`src/rtl/ms_link_pkg.sv`:
```
// Shared defaults and width helpers for the master-to-slave FIFO link.
package ms_link_pkg;

  localparam int DEF_DATA_W = 8;
  localparam int DEF_DEPTH  = 4;

  // Index width for an n-entry array; never narrower than one bit.
  function automatic int idx_w(input int n);
    return (n <= 2) ? 1 : $clog2(n);
  endfunction

endpackage

```
`src/rtl/ms_fifo_mem.sv`:
```
// FIFO storage: one synchronous write port, one asynchronous read port.
// The array is deliberately left without reset; validity is tracked by the
// controller's level counter.
module ms_fifo_mem
  import ms_link_pkg::*;
#(
  parameter int DATA_W = DEF_DATA_W,
  parameter int DEPTH  = DEF_DEPTH,
  parameter int ADDR_W = idx_w(DEF_DEPTH)
) (
  input  logic              clk,
  input  logic              wr_en,
  input  logic [ADDR_W-1:0] wr_addr,
  input  logic [DATA_W-1:0] wr_data,
  input  logic [ADDR_W-1:0] rd_addr,
  output logic [DATA_W-1:0] rd_data
);

  logic [DATA_W-1:0] mem_q [DEPTH];

  // Store the accepted word at the write pointer.
  always_ff @(posedge clk) begin
    if (wr_en) mem_q[wr_addr] <= wr_data;
  end

  assign rd_data = mem_q[rd_addr];

endmodule

```
`src/rtl/ms_fifo_link.sv`:
```
// Buffered master-to-slave link: data_en-qualified writes into a DEPTH-entry
// FIFO, drained through a valid/ready port with a registered head word.
// Reports occupancy and a sticky overflow flag.
module ms_fifo_link
  import ms_link_pkg::*;
#(
  parameter  int DATA_W = DEF_DATA_W,
  parameter  int DEPTH  = DEF_DEPTH,
  localparam int LVL_W  = $clog2(DEPTH + 1)
) (
  input  logic              clk,
  input  logic              rst,
  input  logic [DATA_W-1:0] data_in,
  input  logic              data_en,
  output logic              in_ready,
  output logic              out_valid,
  output logic [DATA_W-1:0] out_data,
  input  logic              out_ready,
  output logic [LVL_W-1:0]  level,
  output logic              overflow,
  input  logic              clr_ovf
);

  localparam int PTR_W = idx_w(DEPTH);

  logic [PTR_W-1:0]  wr_ptr_q, wr_ptr_d;
  logic [PTR_W-1:0]  rd_ptr_q, rd_ptr_d;
  logic [LVL_W-1:0]  level_q, level_d;
  logic              out_valid_q, out_valid_d;
  logic [DATA_W-1:0] out_data_q, out_data_d;
  logic              ovf_q, ovf_d;
  logic              full;
  logic              wr_en;
  logic              pop;
  logic [DATA_W-1:0] mem_rdata;

  // Readiness comes from the registered level only, so a pop never opens
  // a slot for a write in the same cycle.
  assign full     = (level_q == LVL_W'(DEPTH));
  assign in_ready = !full;

  ms_fifo_mem #(
    .DATA_W (DATA_W),
    .DEPTH  (DEPTH),
    .ADDR_W (PTR_W)
  ) u_mem (
    .clk     (clk),
    .wr_en   (wr_en),
    .wr_addr (wr_ptr_q),
    .wr_data (data_in),
    .rd_addr (rd_ptr_d),
    .rd_data (mem_rdata)
  );

  // Next-state for pointers, level, head register and overflow flag.
  always_comb begin
    wr_en       = data_en && !full;
    pop         = out_valid_q && out_ready;
    wr_ptr_d    = wr_en ? wr_ptr_q + PTR_W'(1) : wr_ptr_q;
    rd_ptr_d    = pop ? rd_ptr_q + PTR_W'(1) : rd_ptr_q;
    level_d     = level_q;
    out_data_d  = out_data_q;
    ovf_d       = ovf_q;

    case ({wr_en, pop})
      2'b10:   level_d = level_q + LVL_W'(1);
      2'b01:   level_d = level_q - LVL_W'(1);
      default: level_d = level_q;
    endcase

    out_valid_d = (level_d != '0);

    // The head takes the incoming word when it becomes the oldest entry,
    // otherwise the next stored word after a pop; it holds when empty.
    if (wr_en && ((level_q == '0) || (pop && (level_q == LVL_W'(1))))) begin
      out_data_d = data_in;
    end else if (pop && (level_q > LVL_W'(1))) begin
      out_data_d = mem_rdata;
    end

    // Setting wins over clearing in the same cycle.
    if (data_en && full) begin
      ovf_d = 1'b1;
    end else if (clr_ovf) begin
      ovf_d = 1'b0;
    end
  end

  // Control state register with asynchronous active-low reset.
  always_ff @(posedge clk or negedge rst) begin
    if (!rst) begin
      wr_ptr_q    <= '0;
      rd_ptr_q    <= '0;
      level_q     <= '0;
      out_valid_q <= 1'b0;
      out_data_q  <= '0;
      ovf_q       <= 1'b0;
    end else begin
      wr_ptr_q    <= wr_ptr_d;
      rd_ptr_q    <= rd_ptr_d;
      level_q     <= level_d;
      out_valid_q <= out_valid_d;
      out_data_q  <= out_data_d;
      ovf_q       <= ovf_d;
    end
  end

  assign out_valid = out_valid_q;
  assign out_data  = out_data_q;
  assign level     = level_q;
  assign overflow  = ovf_q;

endmodule
```
`config.mk`:
```
export PLATFORM = ihp-sg13g2
export DESIGN_NAME = ms_fifo_link
export DESIGN_NICKNAME = d
export VERILOG_FILES = /design/src/rtl/ms_link_pkg.sv /design/src/rtl/ms_fifo_mem.sv /design/src/rtl/ms_fifo_link.sv
export SDC_FILE = /design/constraint.sdc
export NUM_CORES = 1
export LEC_CHECK = 0
export BUFFER_PORTS_ARGS = -buffer_cell sg13g2_buf_4
export CAP_MARGIN = 5
export CORE_UTILIZATION = 50
export DETAILED_ROUTE_END_ITERATION = 8
export PLACE_DENSITY = 0.77
export RECOVER_POWER = 100
export SYNTH_ARGS = -nofsm -noshare
export SYNTH_HDL_FRONTEND = slang
export SYNTH_SLANG_ARGS = --single-unit
```
`constraint.sdc`:
```
create_clock -name clk -period 1.8 [get_ports clk]
set_input_delay 0.27 -clock clk [delete_from_list [all_inputs] [get_ports clk]]
set_output_delay 0.27 -clock clk [all_outputs]
set_load 0.005 [all_outputs]
```
==> metrics.txt, run 1 <==
Leak=0.2165 µW; Slew @ Worst Pin=between 0.4 and 0.5 ns; Ys Warns=1; Residual DRC=0; Final Routed Wirelength=about 6900 µm; WL Metal2=roughly 3800 µm; Die W=126.7 µm; initial antenna violation count=0; maxcap violations=0; Avg WL per Cell=26.62 µm; share of cells above drive strength 1=0.08140; peak supply drop=roughly 12000 µV; Post-CTS Resized=0; GRT Total Usage=0.06312; post-detail-place hpwl=around 5100 µm; Place WS=0.4316 ns; Clock Tree Root=buf_4; Starting Density=0.5300; reg2reg setup slack=0.36 ns; vias in the first global route=roughly 1600; Mapped Area=0.004202 mm²; post-CTS setup buffer count=0; first-pass GRT wire length=approximately 11000 µm; Vert. Die Dim=126.7 µm; worst skew pair latency=about 0.24 ns; Critical Path Source=level[0]; Area Growth Syn to Fin=16.71%; total die area=around 0.016 mm²; fillers=between 300 and 400; power per standard cell area=~830 mW/mm²; DR WL Metal3=about 3100 µm; max_slew headroom=0.8036; outcome=finished, final reports clean; total power=~4000 µW; hold path depth=3; largest net degree at the start of global routing=9; Critical R2R Launch=level[0]; Overflow after GRT=0; Vias=between 1000 and 1500; final period utilization=0.7978; CTS tree=built; max-slew violation count=0; unrepaired setup endpoints after global routing=no; Crit path arrival time=roughly 1.6 ns; min-delay worst type=in2reg; H-tree depth=3; highest net fanout along the worst path=6; Seq/Total Area, Yosys=0.5712; fin crit period=approximately 1.4 ns; port bufs=26; crit path to=u_mem.mem_q[0][0]; worst endpoint required time=1.92 ns; Tapcell Cnt=0; syn avg cell area=about 23 µm²; fmax=roughly 700 MHz; Setup Viol. Count Final=0; Sink Count=about 50; synth unique cells=30; clock buffer depth=2; final core occ=0.6185; final hold slack=between 0.2 and 0.25 ns; Worst setup EP type=flop; TNS Setup=0 ns; Routed Antenna Nets=0; worst r2r path cells=5; TritonCTS Buffers=9; clk_skew=0.006451 ns; worst r2r dst=u_mem.mem_q[0][0]; final hold vios=0; hold_buf cts=0; most common cell after layout, fill and taps aside=dfrbpq_1; highest metal used=Metal4; drt via density=slightly below 6; worst setup margin=around 0.36 ns; Final GP Congestion=0.4661; iteration count of the initial detailed-routing pass=4; cells after synthesis=181; Setup CP Type=reg2reg; most frequent cells in the layout=dfrbpq_1, mux2_1, tiehi; Setup crit start kind=flop; Placeable Area=just under 0.008 mm²; Metal4 wire len=approximately 45 µm; num rows=23; IO Pins=27; Clock transition at path regs=0.05 ns; DR iter-0 viols=56; Final nets=266; Synth Register Bits=between 40 and 50; max-fanout violation count=0; antenna cells=0
## per-stage QoR
step	cells	area [µm²]
after floorplan	212	4427
after global placement	242	4763
after detailed placement	242	4763
after CTS	258	4932
after global routing	258	4904
final	258	4904
## routing by layer
metal	GRT usage	up-vias
Metal3	0.09807	16
Metal5	0	-
Metal1	-	817
Metal2	0.1621	663
Metal4	0	0
## synthesized netlist by cell type
cell type | count | area [µm²]
inv_1 | 3 | 16.33
mux2_1 | 32 | 580.6
and2_1 | 1 | 9.072
buf_1 | 5 | 36.29
dfrbpq_1 | 49 | 2400
nand2b_1 | 1 | 9.072
o21ai_1 | 9 | 81.65
nor3_2 | 1 | 16.33
nor2b_1 | 2 | 18.14
xnor2_1 | 6 | 87.09
or2_2 | 1 | 10.89
buf_4 | 2 | 29.03
or3_1 | 1 | 12.70
nor2_2 | 1 | 10.89
tiehi | 1 | 7.258
nand3_1 | 26 | 235.9
buf_8 | 1 | 23.59
nor2_1 | 1 | 7.258
nand2_1 | 14 | 101.6
nand4_1 | 1 | 10.89
and3_1 | 1 | 12.70
nor3_1 | 5 | 45.36
buf_16 | 1 | 45.36
nand3b_1 | 1 | 12.70
a21oi_2 | 1 | 14.52
or2_1 | 1 | 9.072
and4_1 | 1 | 14.52
mux4_1 | 8 | 304.8
buf_2 | 3 | 27.22
a22oi_1 | 1 | 10.85
## logic make-up after synthesis
| family | after synthesis | share of synthesized area |
|---|---|---|
| muxes | 40 | 0.2107 |
| and+or+nand+nor | 59 | 0.1278 |
| DFF | 49 | 0.5712 |
| buffers and inverters | 15 | 0.04231 |
| other | 1 | 0.001727 |
| AOI/OAI and AO/OA | 11 | 0.02547 |
| xor gates and xnor gates | 6 | 0.02073 |
## sequential cells by signal (all words and copies together), names as in the netlist
signal,count
out_data,8
wr_ptr_q,2
u_mem.mem_q,32
overflow,1
rd_ptr_q,2
out_valid,1
level,3
## critical path, cell delays in order, from the launching register on
cell and delay (ns):
dfrbpq_1 0.25, or2_2 0.14, o21ai_1 0.10, nor3_1 0.35
buf_1 0.27, mux2_1 0.20
## power breakdown
part / total, µW / switching, µW / internal (µW)
sequential: 2440 / 228 / 2210
combinational: 1180 / 457 / 726
clock: 436 / 240 / 196
## cell type report
cell class | instances | area [µm²] | area share
Timing Repair Buffer | 42 | 486.3 | 0.09915
Multi-Input combinational cell | 116 | 1600 | 0.3263
Sequential cell | 49 | 2400 | 0.4895
Tie cell | 32 | 232.2 | 0.04735
Inverter | 3 | 16.33 | 0.003330
Clock buffer | 9 | 130.6 | 0.02664
Clock inverter | 7 | 38.10 | 0.007769
## worst min path at each step
stage                      startpoint                 to  slack, ns
after floorplan              overflow           overflow       0.27
after global placement    out_data[3]        out_data[3]       0.31
after detailed placement     overflow           overflow       0.29
after CTS                  data_in[4]        out_data[4]       0.23
after global routing       data_in[4]  u_mem.mem_q[0][4]       0.22
final                      data_in[4]        out_data[4]       0.22
Note: power is estimated with default switching activity, not from simulation.
==> inputs of run 2 (changes only) <==
--- a/config.mk
+++ b/config.mk
@@ -5,11 +5,12 @@
 export SDC_FILE = /design/constraint.sdc
 export NUM_CORES = 1
 export LEC_CHECK = 0
+export ABC_AREA = 1
 export BUFFER_PORTS_ARGS = -buffer_cell sg13g2_buf_4
 export CAP_MARGIN = 5
 export CORE_UTILIZATION = 50
 export DETAILED_ROUTE_END_ITERATION = 8
-export PLACE_DENSITY = 0.77
+export PLACE_DENSITY = 0.8
 export RECOVER_POWER = 100
 export SYNTH_ARGS = -nofsm -noshare
 export SYNTH_HDL_FRONTEND = slang
==> constraint.sdc (replaced) <==
create_clock -name clk -period 1.3 [get_ports clk]
set_input_delay 0.195 -clock clk [delete_from_list [all_inputs] [get_ports clk]]
set_output_delay 0.195 -clock clk [all_outputs]
set_load 0.005 [all_outputs]
==> metrics.txt, run 2 <==
port bufs=26; Starting Density=0.5130; min-delay worst type=in2reg; Setup CP Type=reg2out; peak supply drop=approximately 5700 µV; Largest register FFs=32; worst skew pair latency=approximately 0.23 ns; Final Routed Wirelength=6983 µm; total power=5467 µW; worst r2r path cells=8; Avg WL per Cell=around 20 µm; worst hold start=clr_ovf; Slew @ Worst Pin=~0.37 ns; antenna cells=0; Clock Tree Root=buf_4; initial antenna violation count=0; Routed Antenna Nets=0; num rows=24; worst endpoint required time=1.11 ns; worst setup margin=between 0.1 and 0.15 ns; Synth area leaders=dfrbpq_1, nand2_1, nand3_1, o21ai_1, buf_8; Post-synth top cells=nand2_1, dfrbpq_1, nand3_1; CP Cell Sequence=nor2_1, nand2_2, dlygate4sd2_1; Tapcell Cnt=0; Clock transition at path regs=0.05 ns; H-tree depth=3; cells after synthesis=around 260; fmax=864.2 MHz; Residual DRC=0; share of cells above drive strength 1=0.08671; largest net degree at the start of global routing=9; WP depth=3; Leak=between 0.2 and 0.25 µW; count leader, synth=nand2_1; worst r2r dst=u_mem.mem_q[2][7]; Vias=between 1500 and 2000; Top FF cell, synth=dfrbpq_1; DR iter-0 viols=67; clock buffer depth=2; hold_buf cts=0; Setup Viol. Count Final=0; crit path buf inv count=1; total die area=0.01629 mm²; Worst setup EP type=output pin; largest area contributor in the netlist=dfrbpq_1; final hold vios=0; hold path depth=2; Synth Register Bits=between 40 and 50; reg2reg setup slack=about 0.17 ns; Crit-path slowest cell=dlygate4sd2_1; final cell count without fillers=about 350; drt via density=roughly 5.5; Mapped Area=around 0.0043 mm²; Post-CTS Resized=0; most flop-heavy register=u_mem.mem_q; Place WS=~0.03 ns; IO Pins=27; post-CTS setup buffer count=0; GRT Total Usage=0.06339; Crit path arrival time=0.96 ns; post-detail-place hpwl=5556 µm; max-fanout violation count=0; max_slew headroom=0.8522; area share of the leading cell type in the synthesized netlist=0.5597; crit-path max cell delay=~0.25 ns; most frequent cells in the layout=nand2_1, nand3_1, dfrbpq_1; CP delay by family, top=simple AND/OR/NAND/NOR gates; Sink Count=49; CTS tree=built; max-slew violation count=0; Area Growth Syn to Fin=17.34%; Vert. Die Dim=roughly 130 µm; maxcap violations=0; TNS Setup=0 ns; Critical R2R Launch=level[0]; Hold Path End=overflow; TritonCTS Buffers=9; final core occ=0.6020; first-pass GRT wire length=~11000 µm; Final nets=roughly 350; highest net fanout along the worst path=6; Ys Warns=1; Placeable Area=about 0.0084 mm²; synth unique cells=22; unrepaired setup endpoints after global routing=no; dpl cells=between 300 and 400; vias in the first global route=slightly below 2000; power per standard cell area=around 1100 mW/mm²; final period utilization=0.8901; Final GP Congestion=around 0.45; most common cell after layout, fill and taps aside=nand2_1; Seq/Total Area, Yosys=0.5597; syn avg cell area=between 15 and 20 µm²; Overflow after GRT=0; outcome=finished, final reports clean; fillers=between 400 and 500; fin crit period=between 1 and 1.5 ns; iteration count of the initial detailed-routing pass=4; Die W=between 100 and 150 µm; clk_skew=0.004033 ns; Setup crit start kind=flop
==> run 2: changes by cell type after synthesis, moves of 4 or more <==
cell / delta
buf_8: +4
buf_1: -4
mux4_1: -8
inv_1: +17
o21ai_1: +24
a22oi_1: +7
nand2_1: +50
mux2_1: -32
nand2_2: +8
nand3_1: +23
==> run 2: cell type report <==
class                      instances  area, µm²  share of cell area
clock buffer                       9      130.6             0.02596
clock inverter                     7      38.10            0.007570
inverter                          20      108.9             0.02163
multi-input combinational        181       1577              0.3133
sequential                        49       2400              0.4769
tie                               32      232.2             0.04614
timing repair buffer              48      546.1              0.1085
==> run 2: cells by family (layout without fill, tap and decap cells) <==
kind of cell           after synthesis  count (layout)  synth area share
flip-flops                          49              49            0.5597
XOR/XNOR                             4               4           0.01354
AND/OR/NAND/NOR                    134             134            0.2606
buffers and inverters               31              84           0.06769
other                                1              32          0.001692
AO/OA/AOI/OAI                       43              43           0.09681
==> run 2: metal layers <==
metal   vias to the layer above  GRT usage  wire length [µm]
Metal1                     1043          -                 -
Metal2                      822     0.1572              3760
Metal3                       36     0.1024              3047
Metal4                        0  0.0002945               175
Metal5                        -          0                 0
==> run 2: metrics by stage <==
step	area, µm²	hold WS [ns]
2_1_floorplan	4514	0.2605
3_3_place_gp	4863	0.2704
3_5_place_dp	4863	0.2802
4_1_cts	5031	0.1050
5_1_grt	5033	0.08173
6_report	5033	0.1129
==> run 2: worst reg2reg max path, stage by stage, from the launching register on <==
cell and delay [ns]:
dfrbpq_1 0.23, nor2_1 0.14, nand2_2 0.11, nand2_2 0.09, inv_1 0.06, nand3_1 0.05
buf_1 0.18, nand2_1 0.09, o21ai_1 0.05
==> run 2: report_power, final <==
group / total, µW / switching (µW) / internal, µW
Sequential: 3260 / 259 / 3000
Combinational: 1610 / 890 / 719
Clock: 600 / 328 / 271
==> run 2: worst max path at each step <==
stage | to | slack [ns] | from
detailed placement | out_data[2] | 0.03 | out_ready
finish | in_ready | 0.14 | level[0]
global placement | out_data[5] | 0.13 | out_ready
global route | out_data[2] | 0.02 | out_valid
floorplan | out_data[1] | 0.36 | out_valid
CTS | out_data[2] | 0.08 | out_valid
